$ cat src/rtl/axil_slice_pkg.sv
// Shared types and helpers for the AXI4-Lite pipeline slice.
package axil_slice_pkg;

    typedef logic [1:0] axil_resp_t;

    localparam axil_resp_t OKAY   = 2'b00;
    localparam axil_resp_t EXOKAY = 2'b01;
    localparam axil_resp_t SLVERR = 2'b10;
    localparam axil_resp_t DECERR = 2'b11;

    typedef struct packed {
        axil_resp_t resp;
    } axil_b_t;

    // R payload is width-generic; the top specialises the data field.
    localparam int MAX_DATA_WIDTH = 64;
    typedef struct packed {
        logic [MAX_DATA_WIDTH-1:0] data;
        axil_resp_t                resp;
    } axil_r_max_t;

    function automatic int cnt_width(input int max_outstanding);
        return $clog2(max_outstanding + 1);
    endfunction

endpackage

$ cat src/rtl/axil_skid_stage.sv
// One registered skid stage: main register plus a single-entry skid, ready is a pure flop output.
module axil_skid_stage #(
    parameter int WIDTH = 32
) (
    input  logic             clk,
    input  logic             rst_n,
    input  logic             s_valid,
    output logic             s_ready,
    input  logic [WIDTH-1:0] s_data,
    output logic             m_valid,
    input  logic             m_ready,
    output logic [WIDTH-1:0] m_data
);

    logic             main_valid;
    logic             skid_valid;
    logic [WIDTH-1:0] main_data;
    logic [WIDTH-1:0] skid_data;
    logic             push;
    logic             main_free;

    assign s_ready   = !skid_valid;
    assign push      = s_valid && !skid_valid;
    assign main_free = !main_valid || m_ready;

    // NOTE: sequential state uses non-blocking assignments so every flop samples pre-edge values.
    always_ff @(posedge clk or negedge rst_n) begin
        if (!rst_n) begin
            main_valid <= 1'b0;
            skid_valid <= 1'b0;
            // NOTE: payload registers are reset as well so outputs are deterministic after reset.
            main_data  <= '0;
            skid_data  <= '0;
        end else if (main_free) begin
            if (skid_valid) begin
                main_valid <= 1'b1;
                main_data  <= skid_data;
                skid_valid <= 1'b0;
            end else begin
                main_valid <= push;
                if (push) main_data <= s_data;
            end
        end else if (push) begin
            skid_valid <= 1'b1;
            skid_data  <= s_data;
        end
    end

    assign m_valid = main_valid;
    assign m_data  = main_data;

endmodule

$ cat src/rtl/axil_pipe_slice.sv
// AXI4-Lite register slice with per-direction outstanding limiters.
// Define AXIL_SLICE_STATS_EN to add completed-transaction counters.
module axil_pipe_slice
    import axil_slice_pkg::*;
#(
    parameter int ADDR_WIDTH      = 32,
    parameter int DATA_WIDTH      = 32,
    parameter int PIPE_LEVEL      = 3,
    parameter int MAX_OUTSTANDING = 4
) (
    input  logic                    clk,
    input  logic                    rst_n,
    input  logic [ADDR_WIDTH-1:0]   s_awaddr,
    input  logic                    s_awvalid,
    output logic                    s_awready,
    input  logic [DATA_WIDTH-1:0]   s_wdata,
    input  logic [DATA_WIDTH/8-1:0] s_wstrb,
    input  logic                    s_wvalid,
    output logic                    s_wready,
    output logic [1:0]              s_bresp,
    output logic                    s_bvalid,
    input  logic                    s_bready,
    input  logic [ADDR_WIDTH-1:0]   s_araddr,
    input  logic                    s_arvalid,
    output logic                    s_arready,
    output logic [DATA_WIDTH-1:0]   s_rdata,
    output logic [1:0]              s_rresp,
    output logic                    s_rvalid,
    input  logic                    s_rready,
    output logic [ADDR_WIDTH-1:0]   m_awaddr,
    output logic                    m_awvalid,
    input  logic                    m_awready,
    output logic [DATA_WIDTH-1:0]   m_wdata,
    output logic [DATA_WIDTH/8-1:0] m_wstrb,
    output logic                    m_wvalid,
    input  logic                    m_wready,
    input  logic [1:0]              m_bresp,
    input  logic                    m_bvalid,
    output logic                    m_bready,
    output logic [ADDR_WIDTH-1:0]   m_araddr,
    output logic                    m_arvalid,
    input  logic                    m_arready,
    input  logic [DATA_WIDTH-1:0]   m_rdata,
    input  logic [1:0]              m_rresp,
    input  logic                    m_rvalid,
    output logic                    m_rready,
    output logic [7:0]              wr_outstanding,
    output logic [7:0]              rd_outstanding
`ifdef AXIL_SLICE_STATS_EN
    ,
    output logic [31:0]             stat_wr_done,
    output logic [31:0]             stat_rd_done
`endif
);

    localparam int STRB_WIDTH = DATA_WIDTH / 8;
    localparam int CW         = cnt_width(MAX_OUTSTANDING);
    localparam logic [CW-1:0] MAX_CNT = CW'(MAX_OUTSTANDING);

    typedef struct packed {
        logic [DATA_WIDTH-1:0] data;
        logic [STRB_WIDTH-1:0] strb;
    } w_beat_t;

    typedef struct packed {
        logic [DATA_WIDTH-1:0] data;
        axil_resp_t            resp;
    } r_beat_t;

    // Node 0 is the upstream end of each chain, node PIPE_LEVEL the downstream end.
    logic                  aw_v [PIPE_LEVEL+1];
    logic                  aw_r [PIPE_LEVEL+1];
    logic [ADDR_WIDTH-1:0] aw_d [PIPE_LEVEL+1];
    logic                  w_v  [PIPE_LEVEL+1];
    logic                  w_r  [PIPE_LEVEL+1];
    w_beat_t               w_d  [PIPE_LEVEL+1];
    logic                  b_v  [PIPE_LEVEL+1];
    logic                  b_r  [PIPE_LEVEL+1];
    axil_b_t               b_d  [PIPE_LEVEL+1];
    logic                  ar_v [PIPE_LEVEL+1];
    logic                  ar_r [PIPE_LEVEL+1];
    logic [ADDR_WIDTH-1:0] ar_d [PIPE_LEVEL+1];
    logic                  r_v  [PIPE_LEVEL+1];
    logic                  r_r  [PIPE_LEVEL+1];
    r_beat_t               r_d  [PIPE_LEVEL+1];

    logic [CW-1:0] wr_cnt;
    logic [CW-1:0] rd_cnt;
    logic          aw_ok;
    logic          ar_ok;
    logic          aw_fire;
    logic          b_fire;
    logic          ar_fire;
    logic          r_fire;

    for (genvar l = 0; l < PIPE_LEVEL; l++) begin : g_stage
        axil_skid_stage #(.WIDTH(ADDR_WIDTH)) u_aw (
            .clk(clk), .rst_n(rst_n),
            .s_valid(aw_v[l]), .s_ready(aw_r[l]), .s_data(aw_d[l]),
            .m_valid(aw_v[l+1]), .m_ready(aw_r[l+1]), .m_data(aw_d[l+1]));
        axil_skid_stage #(.WIDTH($bits(w_beat_t))) u_w (
            .clk(clk), .rst_n(rst_n),
            .s_valid(w_v[l]), .s_ready(w_r[l]), .s_data(w_d[l]),
            .m_valid(w_v[l+1]), .m_ready(w_r[l+1]), .m_data(w_d[l+1]));
        axil_skid_stage #(.WIDTH($bits(axil_b_t))) u_b (
            .clk(clk), .rst_n(rst_n),
            .s_valid(b_v[l]), .s_ready(b_r[l]), .s_data(b_d[l]),
            .m_valid(b_v[l+1]), .m_ready(b_r[l+1]), .m_data(b_d[l+1]));
        axil_skid_stage #(.WIDTH(ADDR_WIDTH)) u_ar (
            .clk(clk), .rst_n(rst_n),
            .s_valid(ar_v[l]), .s_ready(ar_r[l]), .s_data(ar_d[l]),
            .m_valid(ar_v[l+1]), .m_ready(ar_r[l+1]), .m_data(ar_d[l+1]));
        axil_skid_stage #(.WIDTH($bits(r_beat_t))) u_r (
            .clk(clk), .rst_n(rst_n),
            .s_valid(r_v[l]), .s_ready(r_r[l]), .s_data(r_d[l]),
            .m_valid(r_v[l+1]), .m_ready(r_r[l+1]), .m_data(r_d[l+1]));
    end

    // Limiter gate is a compare on a counter flop, keeping the ready path register-only.
    assign aw_ok = wr_cnt < MAX_CNT;
    assign ar_ok = rd_cnt < MAX_CNT;

    assign aw_v[0]              = s_awvalid && aw_ok;
    assign aw_d[0]              = s_awaddr;
    assign s_awready            = aw_r[0] && aw_ok;
    assign m_awvalid            = aw_v[PIPE_LEVEL];
    assign m_awaddr             = aw_d[PIPE_LEVEL];
    assign aw_r[PIPE_LEVEL]     = m_awready;

    assign w_v[0]               = s_wvalid;
    assign w_d[0]               = '{data: s_wdata, strb: s_wstrb};
    assign s_wready             = w_r[0];
    assign m_wvalid             = w_v[PIPE_LEVEL];
    assign m_wdata              = w_d[PIPE_LEVEL].data;
    assign m_wstrb              = w_d[PIPE_LEVEL].strb;
    assign w_r[PIPE_LEVEL]      = m_wready;

    assign b_v[0]               = m_bvalid;
    assign b_d[0]               = '{resp: m_bresp};
    assign m_bready             = b_r[0];
    assign s_bvalid             = b_v[PIPE_LEVEL];
    assign s_bresp              = b_d[PIPE_LEVEL].resp;
    assign b_r[PIPE_LEVEL]      = s_bready;

    assign ar_v[0]              = s_arvalid && ar_ok;
    assign ar_d[0]              = s_araddr;
    assign s_arready            = ar_r[0] && ar_ok;
    assign m_arvalid            = ar_v[PIPE_LEVEL];
    assign m_araddr             = ar_d[PIPE_LEVEL];
    assign ar_r[PIPE_LEVEL]     = m_arready;

    assign r_v[0]               = m_rvalid;
    assign r_d[0]               = '{data: m_rdata, resp: m_rresp};
    assign m_rready             = r_r[0];
    assign s_rvalid             = r_v[PIPE_LEVEL];
    assign s_rdata              = r_d[PIPE_LEVEL].data;
    assign s_rresp              = r_d[PIPE_LEVEL].resp;
    assign r_r[PIPE_LEVEL]      = s_rready;

    assign aw_fire = s_awvalid && s_awready;
    assign b_fire  = s_bvalid && s_bready;
    assign ar_fire = s_arvalid && s_arready;
    assign r_fire  = s_rvalid && s_rready;

    // Request and response in the same cycle cancel; a stray response never wraps below zero.
    function automatic logic [CW-1:0] cnt_next(input logic [CW-1:0] cnt, input logic inc,
                                               input logic dec);
        if (inc && !dec) return cnt + CW'(1);
        if (dec && !inc && cnt != '0) return cnt - CW'(1);
        return cnt;
    endfunction

    always_ff @(posedge clk or negedge rst_n) begin
        if (!rst_n) begin
            wr_cnt <= '0;
            rd_cnt <= '0;
        end else begin
            wr_cnt <= cnt_next(wr_cnt, aw_fire, b_fire);
            rd_cnt <= cnt_next(rd_cnt, ar_fire, r_fire);
        end
    end

    assign wr_outstanding = 8'(wr_cnt);
    assign rd_outstanding = 8'(rd_cnt);

    a_no_b_underflow: assert property (@(posedge clk) disable iff (!rst_n) b_fire |-> wr_cnt != '0);
    a_no_r_underflow: assert property (@(posedge clk) disable iff (!rst_n) r_fire |-> rd_cnt != '0);

`ifdef AXIL_SLICE_STATS_EN
    always_ff @(posedge clk or negedge rst_n) begin
        if (!rst_n) begin
            stat_wr_done <= '0;
            stat_rd_done <= '0;
        end else begin
            if (b_fire) stat_wr_done <= stat_wr_done + 32'd1;
            if (r_fire) stat_rd_done <= stat_rd_done + 32'd1;
        end
    end
`endif

endmodule

$ cat config.mk
export PLATFORM = asap7
export DESIGN_NAME = axil_pipe_slice
export DESIGN_NICKNAME = d
export VERILOG_FILES = /design/src/rtl/axil_slice_pkg.sv /design/src/rtl/axil_skid_stage.sv /design/src/rtl/axil_pipe_slice.sv
export SDC_FILE = /design/constraint.sdc
export NUM_CORES = 1
export LEC_CHECK = 0
export BUFFER_PORTS_ARGS = -buffer_cell BUFx2_ASAP7_75t_R
export CAP_MARGIN = 20
export CORE_UTILIZATION = 61
export CORNER = BC
export CTS_CLUSTER_SIZE = 30
export DETAILED_ROUTE_END_ITERATION = 6
export HOLD_SLACK_MARGIN = 6.0
export PLACE_DENSITY = 0.89
export SLEW_MARGIN = 10
export SYNTH_ARGS = -nofsm -noshare
export SYNTH_HDL_FRONTEND = slang
export SYNTH_SLANG_ARGS = --single-unit
export TNS_END_PERCENT = 10
$ cat constraint.sdc
# times in ps, capacitances in fF
create_clock -name clk -period 205 [get_ports clk]
set_clock_uncertainty 5 [all_clocks]
set_input_delay 20.5 -clock clk [delete_from_list [all_inputs] [get_ports clk]]
set_output_delay 20.5 -clock clk [all_outputs]
set_load 5 [all_outputs]
Word-level counts from Yosys, hierarchy flattened

Cells that the tools add are included.

Bits in latches: 0
ROM bits: 0
Register bits after elaboration: 852
RAM bits: 0
Memories: 0

Mux-type cells: 89
Equal/unequal tests: 0
Shift operators: 0
Bitwise gates (word level): 15
Add/sub/neg operators: 4
Order comparisons: 2
$mul: 0
Reductions and logical operators: 142
Div/mod/pow operators: 0

Operators by type and width:

| cell                  | count |
|---|---|
| $mux W32              | 12 |
| $mux W36              | 6 |
| $mux W34              | 6 |
| $reduce_bool A2 Y1    | 32 |
| $reduce_and A2 Y1     | 30 |
| $mux W1               | 51 |
| $logic_not A1 Y1      | 34 |
| $logic_and A1 B1 Y1   | 29 |
| $mux W3               | 8 |
| $logic_or A1 B1 Y1    | 15 |
| $not A1 Y1            | 15 |
| $mux W2               | 6 |
| $add A3 B1 Y3 const B | 2 |
| $lt A3 B3 Y1 const B  | 2 |
| $reduce_bool A3 Y1    | 2 |
| $sub A3 B1 Y3 const B | 2 |

Logic depth before layout (Yosys ltp)

Gate-level depths: netlist of run 1.

Depth in word-level cells: 10
Mapped depth: 7
Mapped depth without buffers: 4

Cells and area by module

Synthesis of run 1 repeated with hierarchy kept, for this count alone.

Cell total of the unflattened synthesis: 3966
Area, all modules: 607.563 um^2

Modules (own cells, without submodules):

| module                                | instances | area an instance (um^2) | cells an instance | sequential area each (um^2) |
|---|---|---|---|---|
| axil_skid_stage (g_stage[0].u_ar ...) | 6         | 47.458                  | 320               | 25.019 |
| axil_skid_stage (g_stage[0].u_w ...)  | 3         | 51.715                  | 323               | 28.052 |
| axil_skid_stage (g_stage[0].u_r ...)  | 3         | 48.683                  | 307               | 26.536 |
| axil_skid_stage (g_stage[0].u_b ...)  | 3         | 4.578                   | 32                | 2.274 |
| axil_pipe_slice                       | 1         | 7.888                   | 60                | 2.274 |

Least setup slack after synthesis of run 1

Ideal clock, no wire load.

Path kind: register -> register
From: register g_stage[0].u_w.skid_valid
To: register g_stage[0].u_w.main_data[0]
Setup time: 15.2 ps
Slack: 11.6 ps
Period minus slack after synthesis: 193.4 ps
Stages on the path, launching flop included: 6
Path buffers: 3
Arrival time: 173.2 ps
Cells stage by stage: DFFASRHQNx1 BUFx2 AO21x1 BUFx3 BUFx2 AOI21x1

Word-level cells in the longest chain between the ends: 4
Elaborated cells between the ends (all ways): 5
Those cells by class: mux: 1; reduce/logical: 4

RTL lines:

| element                      | line                  | text |
|---|---|---|
| start: declaration           | axil_skid_stage.sv:16 | `logic skid_valid;` |
| start signal: assignment     | axil_skid_stage.sv:30 | `skid_valid <= 1'b0;` |
| start signal: assignment     | axil_skid_stage.sv:38 | `skid_valid <= 1'b0;` |
| start signal: assignment     | axil_skid_stage.sv:44 | `skid_valid <= 1'b1;` |
| $logic_not A1 Y1             | axil_skid_stage.sv:23 | `assign push = s_valid && !skid_valid;` |
| $logic_and A1 B1 Y1          | axil_skid_stage.sv:23 |  |
| $reduce_bool A2 Y1 (no line) | n/a                   |  |
| $reduce_and A2 Y1 (no line)  | n/a                   |  |
| end signal: assignment       | axil_skid_stage.sv:37 | `main_data <= skid_data;` |
| end signal: assignment       | axil_skid_stage.sv:41 | `if (push) main_data <= s_data;` |
| end: declaration             | axil_skid_stage.sv:17 | `logic [WIDTH-1:0] main_data;` |

Parallel ways exist; a longest one is shown, timed or not.
A chain may end at the register's enable or synchronous reset.

Worst setup path after layout of run 1

From: register g_stage[2].u_w.skid_valid
To: register g_stage[2].u_w.main_data[6]

Word-level cells in the longest chain between the ends: 4
Elaborated cells between the ends (all ways): 5
Those cells by class: mux: 1; reduce/logical: 4

RTL lines:

| element                      | line |
|---|---|
| start: declaration           | axil_skid_stage.sv:16 |
| start signal: assignment     | axil_skid_stage.sv:30 |
| start signal: assignment     | axil_skid_stage.sv:38 |
| start signal: assignment     | axil_skid_stage.sv:44 |
| $logic_not A1 Y1             | axil_skid_stage.sv:23 |
| $logic_and A1 B1 Y1          | axil_skid_stage.sv:23 |
| $reduce_bool A2 Y1 (no line) | n/a |
| $reduce_and A2 Y1 (no line)  | n/a |
| end signal: assignment       | axil_skid_stage.sv:37 |
| end signal: assignment       | axil_skid_stage.sv:41 |
| end: declaration             | axil_skid_stage.sv:17 |

Parallel ways exist; a longest one is shown, timed or not.

==> results.ini, run 1 <==
[logic_synthesis]
syn-cell-area_um2=586
ys.warnings.count=1
avgSynthCellArea_um2=0.151
synth-seq-cells=852
synth_cell_types=30
ys_seq_area_share_pct=55.1
syn_inst=3876

[global_route]
grt_pass1_wl_um=20800
grt_overflow=0
grt_max_degree=73
grt_pass1_vias=38800
grt.total_usage_pct=14.5

[placed_design]
dp_hpwl_um=7820
io_buffers=299
gp_congestion=0.578
dp_cells=5107

[pwr]
p_per_area_nw_per_um2=38400
total_power_mw=27.8
ir_worst_vdd_uv=16300
p_leak_nw=348

[routing]
drc_errors=0
viasPerCell=7.27
wl_per_cell_um=2.23
num_vias=43900
drt_wl_total_um=13500
firstDrtPassIters=5
drtAntennaViolNets=0
drt_iter0_markers=1510

[timing]
max_freq_mhz=4490
finalSetupViolCount=73
hold_viol=0
setup_slack_ps=-17.8
min_period_ps=223
worst_pin_slew_ps=195
tns_ps=-507
rsz0062_at_grt=yes
final-max-slew-violation-count=0
slew_headroom_pct=38.9
period_share_pct=109

[clocking]
cts_tree=done
numCtsBuffers=43
clock-sinks=852
insertion_delay_ps=81
cts_htree_levels=2
cts_root_buf=BUFx8
clkSlewWorstSetupHoldPaths_ps=18
clk_path_buf_depth=3

[finish]
drive_above_1_share_pct=36.5
fin_util_pct=75.8
final_nets=5862
n_antenna_cell=0
fillerInstances=3578
regArea_um2=323
area_delta_synth_final_pct=23.2
stdcell_count=6033
multi_input_area_um2=216

[die]
core.rowCount=114
die_h_um=33.0
die_w_um=33.0
boundaryPins=310
die_area_um2=1090
core_area_um2=952
initial_core_util_pct=61.6

[worst_setup_path]
crit_type=reg2reg
cp-endpoint=g_stage[2].u_w.m_data[6]$_DFFE_PN0P_
regToRegSetupSlack_ps=-18
worstPathArrival_ps=281
crit_start=g_stage[2].u_w.skid_valid$_DFFE_PN0P_
critical_path_required_ps=263
start_kind=flop
reg2reg_from=g_stage[2].u_w.skid_valid$_DFFE_PN0P_
end_kind=flop
reg2reg_depth=5
rr_endpoint=g_stage[2].u_w.m_data[6]$_DFFE_PN0P_
worstPathMaxFanout=72

[worst_hold_path]
hp-class=in2reg

[flow_run]
drv_cap=0

[outcome]
violations=setup timing
run_status=finished with violations

## sequential cells by signal, summed over array words and instances, names as in the netlist, 6 cells and up
name and count:
g_stage.u_r.m_data 102, g_stage.u_aw.skid_data 96, g_stage.u_b.m_data 6, g_stage.u_b.skid_data 6, g_stage.u_ar.skid_data 96, g_stage.u_aw.m_data 96, g_stage.u_ar.m_data 96, g_stage.u_r.skid_data 102
g_stage.u_w.m_data 108, g_stage.u_w.skid_data 108
## metrics by stage
step / hold slack, ps / cell area, um2 / setup WS, ps
after CTS: 6.05 / 719 / -4.05
after floorplan: -1.40 / 624 / 11.6
after global routing: 6.15 / 722 / -8.09
after detailed placement: 20.8 / 640 / 8.41
after global placement: 21.8 / 640 / 9.66
final: 11.3 / 722 / -17.8
## logic make-up (layout without fill, tap and decap cells)
| family | after synthesis | count (layout) | share of synthesized area, % |
|---|---|---|---|
| AOI/OAI and AO/OA | 1274 | 1274 | 22.1 |
| buffers and inverters | 775 | 1786 | 8.24 |
| DFF | 852 | 852 | 55.1 |
| other | 2 | 862 | 0.0149 |
| and+or+nand+nor | 973 | 973 | 14.6 |
## cell usage after synthesis (all sizes together)
master | count | area, um2
OR3 | 14 | 1.22
OR2 | 13 | 1.14
OAI21 | 5 | 0.583
NAND3 | 2 | 0.321
INV | 437 | 19.2
BUF | 338 | 29.1
DFFASRHQN | 852 | 323
AND3 | 10 | 0.875
OA21 | 350 | 35.7
OA211 | 341 | 39.8
OAI22 | 7 | 1.02
NOR2 | 217 | 19.0
TIEHI | 1 | 0.0437
TIELO | 1 | 0.0437
NAND2 | 688 | 60.2
AND2 | 15 | 1.31
AOI211 | 1 | 0.175
AO21 | 492 | 43.0
AND4 | 5 | 0.510
AOI21 | 77 | 8.98
AO211 | 1 | 0.233
OR4 | 9 | 0.919
## layout make-up
| type | instances | area share (%) |
|---|---|---|
| inverter | 437 | 2.68 |
| timing repair buffer | 1271 | 13.9 |
| sequential | 852 | 44.7 |
| multi-input combinational | 2247 | 29.8 |
| clock inverter | 16 | 0.224 |
| tie | 862 | 5.22 |
| clock buffer | 62 | 2.28 |
| tap | 286 | 1.15 |
## repair_timing
action / CTS / global route
hold buffers: 814 / 2
endpoints found under the hold margin: 1299 / 2
pin swaps: 1 / 3
cloned: 1 / 1
setup endpoints to repair: 12 / 104
gates resized for setup: 27 / 23
setup buffers: 11 / 20
## worst min-delay path by stage
stage | start | endpoint | cells after the start
finish | s_wdata[21] | g_stage[0].u_w.skid_data[25]$_DFFE_PN0P_ | 7
global route | s_awaddr[22] | g_stage[0].u_aw.skid_data[22]$_DFFE_PN0P_ | 7
CTS | s_wdata[14] | g_stage[0].u_w.skid_data[18]$_DFFE_PN0P_ | 7
detailed placement | rst_n | g_stage[0].u_r.m_data[9]$_DFFE_PN0P_ | 1
global placement | rst_n | g_stage[1].u_r.skid_data[12]$_DFFE_PN0P_ | 1
floorplan | rst_n | g_stage[0].u_ar.m_data[0]$_DFFE_PN0P_ | 0
## routing by layer
metal  vias up  routed length (um)  GRT usage, %  part of all wire [%]
M1       15400                   -             -                     -
M2       23600                4090          34.6                    30
M3        4429                6890          30.5                    51
M4         428                2010          3.18                    15
M5          11                 484          3.19                   3.6
M6           2                   5             0                 0.037
M7           -                   0             0                     0
## cells in the final DEF (no fill, tap or decap), types with 92 or more instances in the layout
cell type    instances
DFFASRHQNx1        852
BUFx3               92
OA211x2            341
TIEHIx1            852
AO21x1             490
BUFx2             1110
OA21x2             350
NOR2x1             216
NAND2x1            685
INVx1              426
## power breakdown
part	total (mW)	internal [mW]	switching, mW
Sequential	12.4	10.3	2.02
Clock	4.52	2.30	2.22
Combinational	10.9	5.32	5.55
## worst max-delay path, cell delays in order, from the launching register on
cell         delay, ps
DFFASRHQNx1         61
INVx4               10
BUFx24              22
NAND2x1             29
OA211x2             22
AO21x1              12
Power figures use the tool's default switching activity.
==> inputs of run 2 (changes only) <==
--- a/config.mk
+++ b/config.mk
@@ -7,12 +7,13 @@
 export LEC_CHECK = 0
 export BUFFER_PORTS_ARGS = -buffer_cell BUFx2_ASAP7_75t_R
 export CAP_MARGIN = 20
-export CORE_UTILIZATION = 61
+export CORE_UTILIZATION = 66
 export CORNER = BC
 export CTS_CLUSTER_SIZE = 30
 export DETAILED_ROUTE_END_ITERATION = 6
+export GPL_ROUTABILITY_DRIVEN = 0
 export HOLD_SLACK_MARGIN = 6.0
-export PLACE_DENSITY = 0.89
+export PLACE_DENSITY = 0.95
 export SLEW_MARGIN = 10
 export SYNTH_ARGS = -nofsm -noshare
 export SYNTH_HDL_FRONTEND = slang
==> constraint.sdc (replaced) <==
# times in ps, capacitances in fF
create_clock -name clk -period 269 [get_ports clk]
set_clock_uncertainty 5 [all_clocks]
set_input_delay 26.9 -clock clk [delete_from_list [all_inputs] [get_ports clk]]
set_output_delay 26.9 -clock clk [all_outputs]
set_load 5 [all_outputs]
==> results.ini, run 2 (synthesized netlist as in run 1, its figures left out) <==
[outcome]
run_status=finished with violations
violations=setup timing

[timing]
max_freq_mhz=3610
slew_headroom_pct=25.6
final-max-slew-violation-count=0
tns_ps=-7.97
worst_pin_slew_ps=238
hold_ws_ps=9.01
period_share_pct=103
hold_viol=0
finalSetupViolCount=1
min_period_ps=277
setup_slack_ps=-7.97

[routing]
drc_errors=0
num_vias=44200
wl_per_cell_um=2.38
viasPerCell=7.55
drt_iter0_markers=1606
drtAntennaViolNets=0
drt_wl_total_um=13900
firstDrtPassIters=4

[global_route]
grt_use_m4_pct=3.67
m2_usage_pct=37.5
grt_max_degree=84
grt.total_usage_pct=16.3
grt_pass1_vias=39400
grt_pass1_wl_um=21500
grt_busiest_layer=M2
grt_overflow=0
grt_util_m3_pct=35.3

[die]
die_h_um=31.8
initial_core_util_pct=66.4
boundaryPins=310
core_area_um2=884
die_area_um2=1010
die_w_um=31.8
core.rowCount=110

[worst_setup_path]
crit_type=reg2out
reg2reg_depth=6
worstPathMaxFanout=66
critical_path_required_ps=237
end_kind=output port
worstPathArrival_ps=245
start_kind=flop
regToRegSetupSlack_ps=30

[finish]
final_cell_area_um2=706
final_nets=5694
drive_above_1_share_pct=34.4
area_delta_synth_final_pct=20.5
final_common_cell=BUFx2
fin_util_pct=79.9
n_antenna_cell=0
most-common-layout-cells=1020 x BUFx2, 852 x DFFASRHQNx1, 852 x TIEHIx1

[clocking]
cts_root_buf=BUFx8
clk_path_buf_depth=3
clkSlewWorstSetupHoldPaths_ps=21
numCtsBuffers=43
cts_htree_levels=2
clock-sinks=852
insertion_delay_ps=81
cts_tree=done

[worst_hold_path]
holdPathStages=6
hp-class=in2reg

[pwr]
ir_worst_vdd_uv=12700
p_per_area_nw_per_um2=30400
total_power_mw=21.5
p_leak_nw=334

[placed_design]
io_buffers=299
post_dp_cell_area_um2=635
dp_hpwl_um=7780

[flow_run]
drv_cap=0

## run 2: cell count changes in the layout (fill, tap and decap cells not counted), moves of 6 or more
cell / delta
INVx3: -6
BUFx2: -90
BUFx3: -56
BUFx6f: -11
## run 2: area by class of cell
class	instances	area (um2)
sequential	852	323
multi-input combinational	2247	215
fill	3034	177
timing repair buffer	1103	84.8
tie	862	37.7
inverter	437	19.3
clock buffer	63	16.9
tap	276	8.05
clock inverter	14	1.55
## run 2: routing by layer
| layer | wire, um | vias up |
|---|---|---|
| M1 | - | 15000 |
| M2 | 3820 | 23600 |
| M3 | 7270 | 5068 |
| M4 | 2290 | 492 |
| M5 | 544 | 0 |
| M6 | 0 | 0 |
| M7 | 0 | - |
## run 2: final timing paths
| kind | endpoint | from |
|---|---|---|
| min in group asynchronous | g_stage[2].u_ar.m_data[22]$_DFFE_PN0P_ | rst_n |
| max in group asynchronous | g_stage[0].u_ar.m_valid$_DFFE_PN0P_ | rst_n |
| max reg2reg | g_stage[0].u_w.skid_data[30]$_DFFE_PN0P_ | g_stage[1].u_w.skid_valid$_DFFE_PN0P_ |
| max | s_arready | g_stage[0].u_ar.skid_valid$_DFFE_PN0P_ |
| min | g_stage[0].u_w.skid_data[24]$_DFFE_PN0P_ | s_wdata[20] |
| min reg2reg | g_stage[0].u_w.m_data[15]$_DFFE_PN0P_ | g_stage[0].u_w.m_data[15]$_DFFE_PN0P_ |
## run 2: metrics by stage
step / std cells / setup WS, ps
4_1_cts: 5851 / 0.755
6_report: 5854 / -7.97
2_1_floorplan: 4736 / 75.6
3_5_place_dp: 5057 / 59.1
5_1_grt: 5854 / -0.744
3_3_place_gp: 5055 / 52.8
## run 2: report_power, final
part | total (mW) | leakage [nW] | switching, mW | internal (mW)
clock | 3.51 | 17.8 | 1.71 | 1.80
combinational | 8.51 | 214 | 4.34 | 4.17
sequential | 9.46 | 102 | 1.57 | 7.88
total | 21.5 | 334 | 7.63 | 13.9
## run 2: what timing repair did
action / 4_1_cts / 5_1_grt
setup buffers: 0 / 3
endpoints found under the hold margin: 659 / 0
pin swaps: 0 / 0
gates resized for setup: 2 / 2
hold buffers: 717 / 0
endpoints found under the setup margin: 1 / 2
## run 2: critical path, stage by stage, from the launching register on
cell         delay, ps
DFFASRHQNx1         56
BUFx6f              35
AND2x2              31
BUFx2               20
==> inputs of run 3 (changes only) <==
--- a/config.mk
+++ b/config.mk
@@ -7,6 +7,7 @@
 export LEC_CHECK = 0
 export BUFFER_PORTS_ARGS = -buffer_cell BUFx2_ASAP7_75t_R
 export CAP_MARGIN = 20
+export CORE_ASPECT_RATIO = 1.1
 export CORE_UTILIZATION = 66
 export CORNER = BC
 export CTS_CLUSTER_SIZE = 30
==> results.ini, run 3 (synthesized netlist as in run 1, its figures left out) <==
[finish]
area_delta_synth_final_pct=20.1
multi_input_area_um2=215
final_common_cell=BUFx2
stdcell_count=5851
most-common-layout-cells=1017 x BUFx2, 852 x DFFASRHQNx1, 852 x TIEHIx1
drive_above_1_share_pct=34.3
n_antenna_cell=0
fillerInstances=3062
regArea_um2=323
final_nets=5679

[clocking]
numCtsBuffers=42
cts_htree_levels=2
cts_root_buf=BUFx8
clock-sinks=852
clk_path_buf_depth=3
cts_tree=done
cts_resized=0
cts_setup_buffers=0
ctsHoldBuffers=714
clkSlewWorstSetupHoldPaths_ps=19
insertion_delay_ps=80

[routing]
num_vias=43500
drt_iter0_markers=1481
drtAntennaViolNets=0
viasPerCell=7.44
dr_wl_m4_um=2190
wl_m2_um=3840
drc_errors=0
drt_wl_total_um=13600
wl_m3_um=7120
wl_per_cell_um=2.32
firstDrtPassIters=4

[worst_setup_path]
crit_type=reg2out
worstPathArrival_ps=247
slowest_stage=DFFASRHQNx1
path_cells=BUFx6f, BUFx2
path_delay_family=buffers and inverters
reg2reg_depth=6
end_kind=output port
worstPathMaxFanout=70
slowest_delay_ps=58
start_kind=flop
critical_path_required_ps=237
cp_num_buf_inv=2
worst-path-stages=2

[die]
boundaryPins=310
core_area_um2=880
core.rowCount=115
die_area_um2=1010
die_w_um=30.4
initial_core_util_pct=66.6
die_h_um=33.3

[pwr]
total_power_mw=21.2
p_seq_share_pct=44.4
p_leak_nw=331
ir_worst_vdd_uv=11600
switching_share_pct=35.4
p_sw_mw=7.52
combPwrFrac_pct=39.6
p_int_mw=13.7
p_per_area_nw_per_um2=30100
clkPwrFrac_pct=16.0

[global_route]
grt.total_usage_pct=15.9
grt_max_degree=82
grt_pass1_wl_um=21200
grt_overflow=0
grt_pass1_vias=38900

[timing]
hold_ws_ps=8.29
finalSetupViolCount=1
worst_pin_slew_ps=178
final-max-slew-violation-count=0
slew_headroom_pct=44.2
max_freq_mhz=3590
min_period_ps=278
period_share_pct=104
hold_viol=0
setup_slack_ps=-9.46
rsz0062_at_grt=no

[flow_run]
drv_cap=0

[placed_design]
io_buffers=299
dp_hpwl_um=7520
dp_cells=5061

[outcome]
run_status=finished with violations
violations=setup timing

[worst_hold_path]
hp-class=in2async

run 3: final timing paths:
path	from	slack (ps)	end
max in group asynchronous	rst_n	107	g_stage[2].u_b.skid_data[1]$_DFFE_PN0P_
min reg2reg	g_stage[0].u_r.m_data[28]$_DFFE_PN0P_	35	g_stage[0].u_r.m_data[28]$_DFFE_PN0P_
max	g_stage[0].u_r.skid_valid$_DFFE_PN0P_	-9	m_rready
min in group clk	s_araddr[1]	10	g_stage[0].u_ar.skid_data[1]$_DFFE_PN0P_
min	rst_n	8	g_stage[0].u_aw.m_data[15]$_DFFE_PN0P_
max reg2reg	wr_cnt[2]$_DFFE_PN0P_	25	g_stage[0].u_aw.skid_data[8]$_DFFE_PN0P_
run 3: worst min-delay path, cell delays in order:
cell and delay (ps):
BUFx2 10, BUFx2 11, BUFx2 12, BUFx8 18, BUFx6f 27
run 3: final cells by class:
type	instances	area share [%]
inverters	437	2.74
repair buffers	1089	11.8
multi-input cells	2247	30.6
clock buffers	60	2.23
flip-flops and latches	852	45.9
clock inverters	16	0.302
tie cells	862	5.35
well taps	288	1.19
run 3: power by group through the flow:
stage / combinational, mW / clock (mW) / sequential [mW]
3_5_place_dp: 7.59 / 0 / 9.46
5_1_grt: 8.69 / 3.50 / 9.50
4_1_cts: 8.17 / 3.36 / 9.35
2_1_floorplan: 6.73 / 0 / 9.28
6_report: 8.40 / 3.39 / 9.42
3_3_place_gp: 7.44 / 0 / 9.41
run 3: routing by layer:
layer  vias to the layer above  global-route usage [%]  part of all wire, %
M1                       15000                       -                    -
M2                       23500                    36.5                   28
M3                        4683                    34.4                   52
M4                         400                    4.00                   16
M5                           6                    3.10                  3.0
M6                           2                       0               0.0074
M7                           -                  0.0383                0.022
run 3: stage by stage:
step	util, %	setup slack [ps]	area [um2]	setup TNS, ps
final	80.0	-9.46	704	-9.46
after global routing	80.0	4.34	704	0
after floorplan	-	75.6	624	0
after detailed placement	72.1	55.3	634	0
after CTS	80.0	15.8	704	0
after global placement	72.0	58.7	634	0
